$ cat src/rtl/wide_add_sequencer.sv
// Wide add/subtract controller: one shared 16-bit adder slice is stepped
// across WORDS operand words, least-significant word first. The carry is
// chained from one cycle to the next.
//
// state | meaning
// ------+---------------------------------------------------------------
// IDLE  | waiting for a command; start_ready high
// RUN   | one word per cycle through the slice; busy high
// DONE  | result held on sum/cout/ovf; done_valid high until done_ready
module wide_add_sequencer #(
    parameter int WORDS = 4
) (
    input  logic              clk,
    input  logic              rst_n,
    input  logic              start_valid,
    output logic              start_ready,
    input  logic              op_sub,
    input  logic [16*WORDS-1:0] a,
    input  logic [16*WORDS-1:0] b,
    input  logic              cin,
    output logic              busy,
    output logic              done_valid,
    input  logic              done_ready,
    output logic [16*WORDS-1:0] sum,
    output logic              cout,
    output logic              ovf
);

    localparam int IW = (WORDS > 1) ? $clog2(WORDS) : 1;
    localparam logic [IW-1:0] LAST = IW'(WORDS - 1);

    typedef enum logic [1:0] {
        IDLE = 2'd0,
        RUN  = 2'd1,
        DONE = 2'd2
    } state_t;

    state_t                   state;
    logic [WORDS-1:0][15:0]   a_q;
    logic [WORDS-1:0][15:0]   b_q;
    logic [WORDS-1:0][15:0]   sum_q;
    logic                     op_sub_q;
    logic                     carry;
    logic [IW-1:0]            idx;
    logic                     cout_q;
    logic                     ovf_q;

    logic [15:0]              a_word;
    logic [15:0]              b_word;
    logic [15:0]              s;
    logic                     c;

    // Shared slice: current word of A plus (possibly inverted) word of B plus carry.
    always_comb begin
        a_word = a_q[idx];
        b_word = op_sub_q ? ~b_q[idx] : b_q[idx];
        {c, s} = {1'b0, a_word} + {1'b0, b_word} + {16'd0, carry};
    end

    // Sequencer FSM with registered handshake and result outputs.
    always_ff @(posedge clk or negedge rst_n) begin
        if (!rst_n) begin
            state       <= IDLE;
            start_ready <= 1'b1;
            busy        <= 1'b0;
            done_valid  <= 1'b0;
            a_q         <= '0;
            b_q         <= '0;
            sum_q       <= '0;
            op_sub_q    <= 1'b0;
            carry       <= 1'b0;
            idx         <= '0;
            cout_q      <= 1'b0;
            ovf_q       <= 1'b0;
        end else begin
            case (state)
                IDLE: begin
                    if (start_valid && start_ready) begin
                        a_q         <= a;
                        b_q         <= b;
                        op_sub_q    <= op_sub;
                        // Subtract is a + ~b + 1, so the external carry-in is ignored.
                        carry       <= op_sub ? 1'b1 : cin;
                        idx         <= '0;
                        state       <= RUN;
                        start_ready <= 1'b0;
                        busy        <= 1'b1;
                    end
                end
                RUN: begin
                    sum_q[idx] <= s;
                    carry      <= c;
                    if (idx == LAST) begin
                        cout_q     <= c;
                        // Overflow: operands agree in sign but the result does not.
                        ovf_q      <= (a_word[15] == b_word[15]) && (s[15] != a_word[15]);
                        idx        <= '0;
                        state      <= DONE;
                        busy       <= 1'b0;
                        done_valid <= 1'b1;
                    end else begin
                        idx <= idx + 1'b1;
                    end
                end
                DONE: begin
                    if (done_valid && done_ready) begin
                        state       <= IDLE;
                        done_valid  <= 1'b0;
                        start_ready <= 1'b1;
                    end
                end
                default: begin
                    state       <= IDLE;
                    start_ready <= 1'b1;
                    busy        <= 1'b0;
                    done_valid  <= 1'b0;
                end
            endcase
        end
    end

    assign sum  = sum_q;
    assign cout = cout_q;
    assign ovf  = ovf_q;

endmodule
$ cat config.mk
export PLATFORM = ihp-sg13g2
export DESIGN_NAME = wide_add_sequencer
export DESIGN_NICKNAME = d
export VERILOG_FILES = /design/src/rtl/wide_add_sequencer.sv
export SDC_FILE = /design/constraint.sdc
export NUM_CORES = 1
export LEC_CHECK = 0
export BUFFER_PORTS_ARGS = -buffer_cell sg13g2_buf_2
export CAP_MARGIN = 20
export CORE_MARGIN = 20
export CORE_UTILIZATION = 56
export CTS_CLUSTER_DIAMETER = 120
export DETAILED_ROUTE_END_ITERATION = 8
export PLACE_DENSITY = 0.82
export SKIP_LAST_GASP = 1
export SLEW_MARGIN = 10
export SYNTH_ARGS = -nofsm -noshare
export SYNTH_HDL_FRONTEND = slang
export SYNTH_SLANG_ARGS = --single-unit
$ cat constraint.sdc
create_clock -name clk -period 2.7 [get_ports clk]
set_clock_uncertainty 0.1 [all_clocks]
set_input_delay 0.54 -clock clk [delete_from_list [all_inputs] [get_ports clk]]
set_output_delay 0.54 -clock clk [all_outputs]
set_load 0.02 [all_outputs]
### After elaboration in Yosys (flattened, before gate mapping)

Cells that the tools add are included.

| cells by class | value |
|---|---|
| add/sub/neg operators | 3 |
| magnitude comparators | 2 |
| equality and inequality tests | 8 |
| muxes and demuxes | 27 |
| bitwise operators | 4 |
| reductions and logical operators | 13 |

Operators by type and width:

| kind | count |
|---|---|
| binary-select mux 16 bit (select 2 bit) | 2 |
| bitwise mux 64 bit | 1 |
| 2-to-1 mux 16 bit | 4 |
| demux 16 bit (select 2 bit) | 1 |
| adder 16 x 16 -> 17 bit | 1 |
| adder 17 x 1 -> 17 bit | 1 |
| inverter 16 bit | 1 |
| AND reduction 3 bit | 4 |
| 2-to-1 mux 2 bit | 5 |
| one-hot mux 1 bit (3 select lines) | 3 |
| 2-to-1 mux 1 bit | 8 |
| inequality test 2 bit, second input constant | 3 |
| one-hot mux 2 bit (3 select lines) | 1 |
| AND reduction 2 bit | 3 |
| equality test 2 bit, second input constant | 2 |
| logical AND 1 bit | 4 |
| one-hot mux 2 bit (2 select lines) | 1 |
| less-than comparator 2 x 3 -> 1 bit, second input constant | 1 |
| inverter 1 bit | 3 |
| adder 2 x 1 -> 2 bit, second input constant | 1 |
| equality test 2 x 1 -> 1 bit, second input constant | 1 |
| >= comparator 2 x 1 -> 1 bit, second input constant | 1 |
| logical NOT 2 bit | 1 |
| one-hot mux 1 bit (2 select lines) | 1 |
| 3 further kinds | 3 |

| word-level totals | value |
|---|---|
| register bits after elaboration | 203 |
| word-level logic and storage cells | 78 |

### Depth between registers and ports, before layout

Gate-level depths: netlist (run 1).

| depth | value |
|---|---|
| depth after elaboration | 8 |
| depth in mapped cells | 15 |
| depth with buffers taken out | 10 |

### Worst setup path after synthesis (run 1)

No wires, ideal clock.

| timing path | value |
|---|---|
| path type | register -> register |
| start | reg idx[1] |
| end | reg sum_q (netlist bit sum[15]) |
| data arrival time | 1848 ps |
| path slack | 630 ps |
| stages on the path, launching flop included | 12 |
| clock period less this slack | 2070 ps |
| cell sequence | dfrbpq_1 > buf_16 > buf_8 > mux4_1 > xnor2_1 > nand2_1 > nor4_1 > nor3_2 > a221oi_1 > o21ai_1 > xor2_1 > mux2_1 |

| on the way | value |
|---|---|
| cells in the longest elaborated chain, start to end | 7 |

Ends and longest elaborated chain:

| what | line | RTL |
|---|---|---|
| start: declaration | 44 | `logic [IW-1:0] idx;` |
| start signal: assignment | 102 | `idx <= idx + 1'b1;` |
| binary-select mux 16 bit (select 2 bit) | 56 | `b_word = op_sub_q ? ~b_q[idx] : b_q[idx];` |
| 2-to-1 mux 16 bit (not written as such) | 56 |  |
| inverter 16 bit | 56 |  |
| 2-to-1 mux 16 bit | 56 |  |
| adder 16 x 16 -> 17 bit | 57 | `{c, s} = {1'b0, a_word} + {1'b0, b_word} + {16'd0, carry};` |
| adder 17 x 1 -> 17 bit | 57 |  |
| bitwise mux 64 bit * | 91 | `sum_q[idx] <= s;` |
| end signal: indexed assignment | 91 |  |
| end: declaration | 41 | `logic [WORDS-1:0][15:0] sum_q;` |

Every way passes the cells marked *; elsewhere a longest branch is shown, timed or not. The select of a mux whose other input is x is not followed.
A chain may end at the register's enable or synchronous reset.

### Final worst setup path (run 1)

| timing path | value |
|---|---|
| start | reg idx[1] |
| end | reg sum_q (netlist bit sum[13]) |

Same word-level chain as after synthesis.

==> results of run 1 <==
[per-stage QoR]
stage	hold WS [ns]	setup WS (ns)	std cells	utilization (%)	area, um^2
after floorplan	0.1662	0.6296	750	-	17750
after CTS	0.1907	0.2079	1038	68.97	21300
final	0.1900	0.1952	1041	69.04	21320
after global placement	0.1810	0.2525	1004	64.32	19860
after detailed placement	0.1824	0.2006	1004	64.32	19860
after global routing	0.1985	0.01145	1041	69.04	21320
[synth_stat cells]
master    instances  area share (%)
buf_8             4            0.53
xnor2_1          30             2.5
nand4_1           2            0.12
nor2_2            1           0.061
nor2_1           34             1.4
nand2_1          33             1.3
xor2_1            9            0.74
a22oi_1           7            0.43
buf_1            34             1.4
nor3_1           11            0.56
nor2b_1          11            0.56
mux2_1          192              20
buf_4             1           0.082
a21o_1            5            0.36
nand3_1           8            0.41
inv_2             1           0.041
dfrbpq_1        203              56
and3_1            2            0.14
buf_2             5            0.26
and2_1            6            0.31
or2_1             5            0.26
nor4_1            6            0.37
mux4_1           32             6.9
o21ai_1          34             1.7
or3_1             1           0.072
a221oi_1          6            0.49
a21oi_1          25             1.3
nor2b_2           1           0.072
inv_1            19            0.58
buf_16            1            0.26
nand2b_1         17            0.87
nand3b_1          2            0.14
nor3_2            2            0.18
[cell families after synthesis]
kind of cell	after synthesis
AO/OA/AOI/OAI	77
XOR/XNOR	39
AND/OR/NAND/NOR	142
buffers and inverters	65
flip-flops	203
multiplexers	224
[routing by layer]
layer   global-route usage [%]  part of all wire, %
Metal2                   23.92                   52
Metal3                   16.08                   46
Metal4                 0.05537                  2.3
Metal5                       0               0.0085
[worst max-delay path, stage by stage (launching register included)]
cell and delay, ns:
dfrbpq_1 0.18, buf_4 0.15, buf_1 0.34, mux4_1 0.41, buf_1 0.16, o21ai_1 0.12, or2_1 0.10, a21oi_1 0.15
nand2_1 0.10, a21o_1 0.13, inv_1 0.04, o21ai_1 0.18, a21oi_1 0.11, nor3_1 0.11
[final cells by class]
class                   count  area (um^2)
inverters                  20        110.7
flip-flops and latches    203         9945
multi-input cells         482         7250
clock buffers              34         1433
repair buffers            302         2580
fillers                  1285         9562
[state kept, by name (all words and copies together), names as in the netlist]
| name | cells |
|---|---|
| a_q | 64 |
| b_q | 64 |
| busy | 1 |
| carry | 1 |
| cout | 1 |
| done_valid | 1 |
| idx | 2 |
| op_sub_q | 1 |
| ovf | 1 |
| start_ready | 1 |
| state | 2 |
| sum | 64 |
[path summary, 6_finish.rpt]
path	startpoint	end	slack, ns	depth (start not counted)
min in group asynchronous	rst_n	a_q[33]	0.38	1
setup reg to reg	idx[1]	sum[13]	0.20	13
setup / recovery	idx[1]	sum[13]	0.20	13
max in group asynchronous	rst_n	b_q[54]	1.36	4
hold / removal	sum[13]	sum[13]	0.19	2
hold reg to reg	sum[13]	sum[13]	0.19	2
==> flow_summary.yaml, run 1 <==
die:
  core.rowCount: 46
  core_area_um2: 30880
  die-area_um2: 47540
  ios: 203
  fp.dieW_um: 218.0
  start_util_pct: 57.49
  well_tap_count: 0
  die_h_um: 218.0
worst_setup_path:
  worstSetupStartpointType: "flop"
  setup.worst_path.end_class: "flop"
  worst-setup-path-type: "reg -> reg"
  crit_fanout: 8
  worstPathArrival_ns: 2.58
  worstPathRequired_ns: 2.77
detailed_routing:
  wirelength_mm: 35.50
  drc_errors: 0
  wl_per_cell_um: 34.10
  drt-metal2-wl_mm: 18.41
  dr.pass1.iters: 5
  route.metal3.wl_mm: 16.28
  vias: 6723
  vias_per_cell: 6.458
  routed-wl-metal4_um: 810
  postRouteAntennaNets: 0
  initialDrtViolationCount: 332
logic_synthesis:
  yosys.area_share.simple_pct: 6.868
  synth_fp_nets: 884
  synth_cells: 750
  synth_cell_types: 33
  synth_comb_area_leader: "multiplexers"
  yosys.area_share.xor_xnor_pct: 3.189
  ys_ff_latch: 203
  avgSynthCellArea_um2: 23.67
  yosysSeqAreaShare_pct: 56.02
  synth_compound_gate_area_share_pct: 4.291
  muxShareOfSynthArea_pct: 26.49
  yosysWarnings: 1
  synth_area_um2: 17750
clocking:
  cts_buffers: 31
  cts_setup_buffers: 0
  clk_pin_slew_ns: 0.03
  cts_tree: "built"
  root_buffer: "buf_8"
  post_cts_resized: 0
  cts.sinks: 203
  cts_buffer_depth: 3
  worstSkewPairLatency_ns: 0.30
  ctsHoldBuffers: 0
  cts.htree.levels: 2
sta:
  fin_crit_sh_pct: 92.77
  drv_fanout: 0
  hold_violations: 0
  slew_headroom_pct: 77.12
  maxSlewViolCount: 0
  fin_crit_ns: 2.505
  fmax_ghz: 0.3992
  fin_tns_setup_ns: 0
  finalSetupViolCount: 0
  rsz0062_at_grt: "no"
  tightestPinTransition_ns: 0.5736
outcome:
  status: "finished clean"
grt:
  grt_max_degree: 9
  grt_use_total_pct: 9.804
  grt_first_pass_wirelength_mm: 53.61
  overflow: 0
  antenna_found_initial: 0
  grt_pass1_vias: 7152
flow_run:
  maxCapViolCount: 0
layout:
  final_cell_mix: "buf_2 (210), dfrbpq_1 (203), mux2_1 (192)"
  layout_commonest_cell: "buf_2"
  area_growth_pct: 20.09
  drive_gt1_share_pct: 24.02
  diodes: 0
  fin_nets: 1174
placed_design:
  io_buffers: 202
  hpwlAfterDp_mm: 28.23
  place_congestion: 0.5640
hold_path:
  min_path_type: "reg -> reg"
Power of run 1 is left out: the tool's default activity adds up to more than one toggle a clock period on the data nets, which glitch-free logic cannot reach.
==> inputs of run 2 (changes only) <==
CORE_UTILIZATION = 45   (was 56)
PLACE_DENSITY = 0.68   (was 0.82)
clock period = 2.4 ns   (was 2.7 ns; I/O delays follow)
==> run 2 against run 1 <==
  * Setup slack got worse by 0.13 ns
  * Critical path depth grew 1
  * Global-route usage decreased by 1.7 points
  * Clock-buffer cell count is the same
  * Hold slack improved by 0.0077 ns
  * Cell count is 2.6% higher
  * Maximum frequency up 7.1%
  * Utilization decreased by 12 points
  * First-iteration DRC count shrank 18%
  * Via count decreased by 2.8%
  * Routed wire length up 2.3%
  * Flip-flop and latch count unchanged
  * Highest routed layer is now Metal4
==> flow_summary.yaml, run 2 (synthesis gave the netlist of run 1 again) <==
sta:
  hold_ws_ns: 0.1977
  hold_violations: 0
  rsz0062_at_grt: "yes"
  fmax_ghz: 0.4277
  finalSetupViolCount: 0
  maxSlewViolCount: 0
  tightestPinTransition_ns: 0.3520
  fin_crit_ns: 2.338
  slew_headroom_pct: 85.96
  fin_crit_sh_pct: 97.41
  drv_fanout: 0
worst_setup_path:
  setup.worst_path.end_class: "flop"
  worstPathRequired_ns: 2.48
  rr_worst_depth: 14
  worstSetupStartpointType: "flop"
  crit_fanout: 8
  worstPathArrival_ns: 2.41
  worst-setup-path-type: "reg -> reg"
die:
  well_tap_count: 0
  die-area_um2: 56940
  die_h_um: 238.6
  start_util_pct: 46.45
  fp.dieW_um: 238.6
  core_area_um2: 38220
  core.rowCount: 51
  ios: 203
grt:
  grt_use_total_pct: 8.140
  antenna_found_initial: 0
  grt_max_degree: 9
  grt_pass1_vias: 7143
  grt_first_pass_wirelength_mm: 53.06
  overflow: 0
layout:
  fill_cells: 1932
  layout_commonest_cell: "buf_2"
  area_growth_pct: 22.76
  diodes: 0
  final_cell_mix: "buf_2 (223), dfrbpq_1 (201), mux2_1 (192)"
  drive_gt1_share_pct: 26.40
  fin_nets: 1201
hold_path:
  min_path_type: "reg -> reg"
  worstHoldPathCells: 2
detailed_routing:
  initialDrtViolationCount: 273
  wl_per_cell_um: 34.00
  vias: 6532
  wirelength_mm: 36.31
  vias_per_cell: 6.116
  postRouteAntennaNets: 0
  drc_errors: 0
  dr.pass1.iters: 4
placed_design:
  place_congestion: 0.6017
  io_buffers: 202
  hpwlAfterDp_mm: 29.36
clocking:
  worstSkewPairLatency_ns: 0.30
  cts.sinks: 203
  ctsHoldBuffers: 0
  cts.htree.levels: 2
  cts_tree: "built"
  cts_buffers: 31
  cts_buffer_depth: 3
  root_buffer: "buf_8"
  clk_pin_slew_ns: 0.03
outcome:
  status: "finished clean"
flow_run:
  maxCapViolCount: 0
## run 2: cell count changes in the layout (fill, tap and decap cells not counted), sizes merged
cell  change
buf      +27
## run 2: layout make-up
type / count / area (um^2) / area share (%)
Inverter: 20 / 110.7 / 0.5079
Sequential cell: 203 / 9948 / 45.65
Multi-Input combinational cell: 482 / 7268 / 33.35
Timing Repair Buffer: 329 / 3032 / 13.91
Clock buffer: 34 / 1433 / 6.577
## run 2: path summary, 6_finish.rpt
kind | slack [ns] | from | endpoint
min in group asynchronous | 0.49 | rst_n | a_q[60]
setup reg to reg | 0.06 | idx[1] | ovf
hold / removal | 0.20 | sum[13] | sum[13]
max in group asynchronous | 1.17 | rst_n | b_q[36]
setup / recovery | 0.06 | idx[1] | ovf
hold reg to reg | 0.20 | sum[13] | sum[13]
## run 2: worst max-delay path, cell delays in order, from the launching register on
cell      delay [ns]
dfrbpq_2        0.22
buf_16          0.10
buf_16          0.07
mux4_1          0.29
xnor2_1         0.12
nand2b_1        0.12
a221oi_1        0.18
o21ai_1         0.12
a221oi_1        0.10
a221oi_1        0.15
buf_1           0.10
o21ai_1         0.17
buf_1           0.12
mux2_1          0.17
a21oi_2         0.07
## run 2: metal layers
metal / part of all wire [%] / vias up / wire (um) / global-route usage, %
Metal1: - / 3505 / - / -
Metal4: 1.8 / 0 / 648 / 0
Metal5: 0 / - / 0 / 0
Metal2: 49 / 2942 / 17670 / 18.16
Metal3: 50 / 85 / 17990 / 14.69
## run 2: per-stage QoR
step	setup TNS (ns)	setup WS, ns	instance area [um^2]	utilization (%)	cells
floorplan	0	0.3296	17750	-	750
detailed placement	0	0.01495	20030	52.42	1011
CTS	0	0.01164	21480	56.21	1047
finish	0	0.06209	21790	57.02	1068
global route	-0.7325	-0.06376	21790	57.02	1068
global placement	0	0.04350	20030	52.42	1011
## run 2: repair_timing
action	in CTS	in global routing
endpoints found under the hold margin	0	0
resized for setup	0	16
pin swaps	1	18
endpoints found under the setup margin	4	39
setup buffers	2	21
Power of run 2 is left out for the same reason.
==> inputs of run 3 (changes only) <==
CORE_ASPECT_RATIO = 1.75   (was default)
CORE_UTILIZATION = 55   (was 45)
PLACE_DENSITY = 0.81   (was 0.68)
==> run 3 against run 2 <==
  * Die area shrank 14%
  * Sequential share of layout area increased by 0.15 points
  * Cell area is 0.32% lower
  * Cell count is the same
  * Critical path type unchanged
  * Register-to-register slack about the same
==> flow_summary.yaml, run 3 (synthesis gave the netlist of run 1 again) <==
sta:
  drv_fanout: 0
  maxSlewViolCount: 0
  fmax_ghz: 0.4286
  fin_crit_ns: 2.333
  fin_crit_sh_pct: 97.22
  rsz0062_at_grt: "yes"
  slew_headroom_pct: 85.33
  hold_violations: 0
  finalSetupViolCount: 0
  tightestPinTransition_ns: 0.3678
clocking:
  clk_pin_slew_ns: 0.03
  cts_buffer_depth: 3
  root_buffer: "buf_8"
  cts.htree.levels: 2
  ctsHoldBuffers: 0
  cts.sinks: 203
  cts_buffers: 31
  cts_tree: "built"
  worstSkewPairLatency_ns: 0.30
worst_setup_path:
  worstSetupStartpointType: "flop"
  crit_path_top_delay_cell: "mux4_1"
  crit_fanout: 8
  critPathMaxStageDelay_ns: 0.28
  setup.worst_path.end_class: "flop"
  cp_cell_sequence: "buf_8 -> mux4_1 -> nor2b_2 -> mux2_1 -> nor3_2 -> o21ai_1 -> buf_1 -> a221oi_1 -> a221oi_1 -> buf_2 -> o21ai_1 -> buf_2 -> xor2_1 -> mux2_1"
  worstPathRequired_ns: 2.48
  cp_num_buf_inv: 4
  worst-setup-path-type: "reg -> reg"
  cp_top_family: "multiplexers"
  worstPathArrival_ns: 2.41
layout:
  area_growth_pct: 22.36
  final_cell_mix: "buf_2 (221), dfrbpq_1 (201), mux2_1 (192)"
  diodes: 0
  drive_gt1_share_pct: 26.50
  final_cells: 1068
  fill_cells: 1352
  fin_nets: 1201
  fin_util_pct: 68.47
  layout_commonest_cell: "buf_2"
detailed_routing:
  vias: 6810
  wl_per_cell_um: 32.64
  route.metal3.wl_mm: 14.89
  postRouteAntennaNets: 0
  vias_per_cell: 6.376
  drc_errors: 0
  wirelength_mm: 34.86
  dr.pass1.iters: 4
  drt-metal2-wl_mm: 19.04
  initialDrtViolationCount: 376
  routed-wl-metal4_um: 924
die:
  fp.dieW_um: 175.8
  die_h_um: 277.7
  well_tap_count: 0
  die-area_um2: 48810
  ios: 203
  core_area_um2: 31720
  core.rowCount: 62
  start_util_pct: 55.96
grt:
  grt_pass1_vias: 6952
  antenna_found_initial: 0
  grt_use_total_pct: 9.321
  grt_max_degree: 9
  overflow: 0
  grt_first_pass_wirelength_mm: 51.62
placed_design:
  io_buffers: 202
  place_congestion: 0.5725
  dp_cells: 1013
  hpwlAfterDp_mm: 27.62
flow_run:
  maxCapViolCount: 0
outcome:
  status: "finished clean"
hold_path:
  min_path_type: "reg -> reg"
## run 3: cell type report
type                       count  area (um^2)  share of cell area (%)
clock buffer                  34         1433                   6.599
inverter                      20        112.5                  0.5179
multi-input combinational    482         7298                   33.60
sequential                   203         9948                   45.80
timing repair buffer         329         2930                   13.49
## run 3: path summary, 6_finish.rpt
path	cells past startpoint	to	slack, ns	startpoint
setup / recovery	14	sum[15]	0.07	idx[1]
hold / removal	2	cout	0.20	cout
setup reg to reg	14	sum[15]	0.07	idx[1]
hold reg to reg	2	cout	0.20	cout
max in group asynchronous	4	a_q[19]	1.13	rst_n
min in group asynchronous	1	a_q[11]	0.36	rst_n
## run 3: per-stage QoR
stage / area [um^2] / hold WS [ns] / setup TNS (ns) / setup WS [ns]
6_report: 21720 / 0.1988 / 0 / 0.06681
2_1_floorplan: 17750 / 0.1662 / 0 / 0.3296
3_3_place_gp: 20030 / 0.1912 / -0.02835 / -0.01048
3_5_place_dp: 20030 / 0.1957 / -0.7487 / -0.09955
5_1_grt: 21720 / 0.2082 / -1.033 / -0.08349
4_1_cts: 21500 / 0.2040 / 0 / 0.005241
## run 3: per-layer routing
layer	part of all wire, %	vias to the layer above	track usage [%]
Metal3	43	141	14.03
Metal4	2.7	0	0.1941
Metal1	-	3521	-
Metal2	55	3148	24.24
Metal5	0	-	0
## run 3: worst reg2reg max path: stages, from the launching register on
cell and delay, ns:
dfrbpq_2 0.23, buf_8 0.11, mux4_1 0.28, nor2b_2 0.12
mux2_1 0.13, nor3_2 0.15, o21ai_1 0.13, buf_1 0.09
a221oi_1 0.13, a221oi_1 0.11, buf_2 0.12, o21ai_1 0.10
buf_2 0.11, xor2_1 0.17, mux2_1 0.13
## run 3: what timing repair did
| item | CTS | global route |
|---|---|---|
| setup buffers | 3 | 18 |
| gates cloned | 0 | 0 |
| pin swaps | 3 | 15 |
| resized for setup | 2 | 15 |
| endpoints found under the hold margin | 0 | 0 |
| endpoints found under the setup margin | 22 | 39 |
Power of run 3 is left out for the same reason.
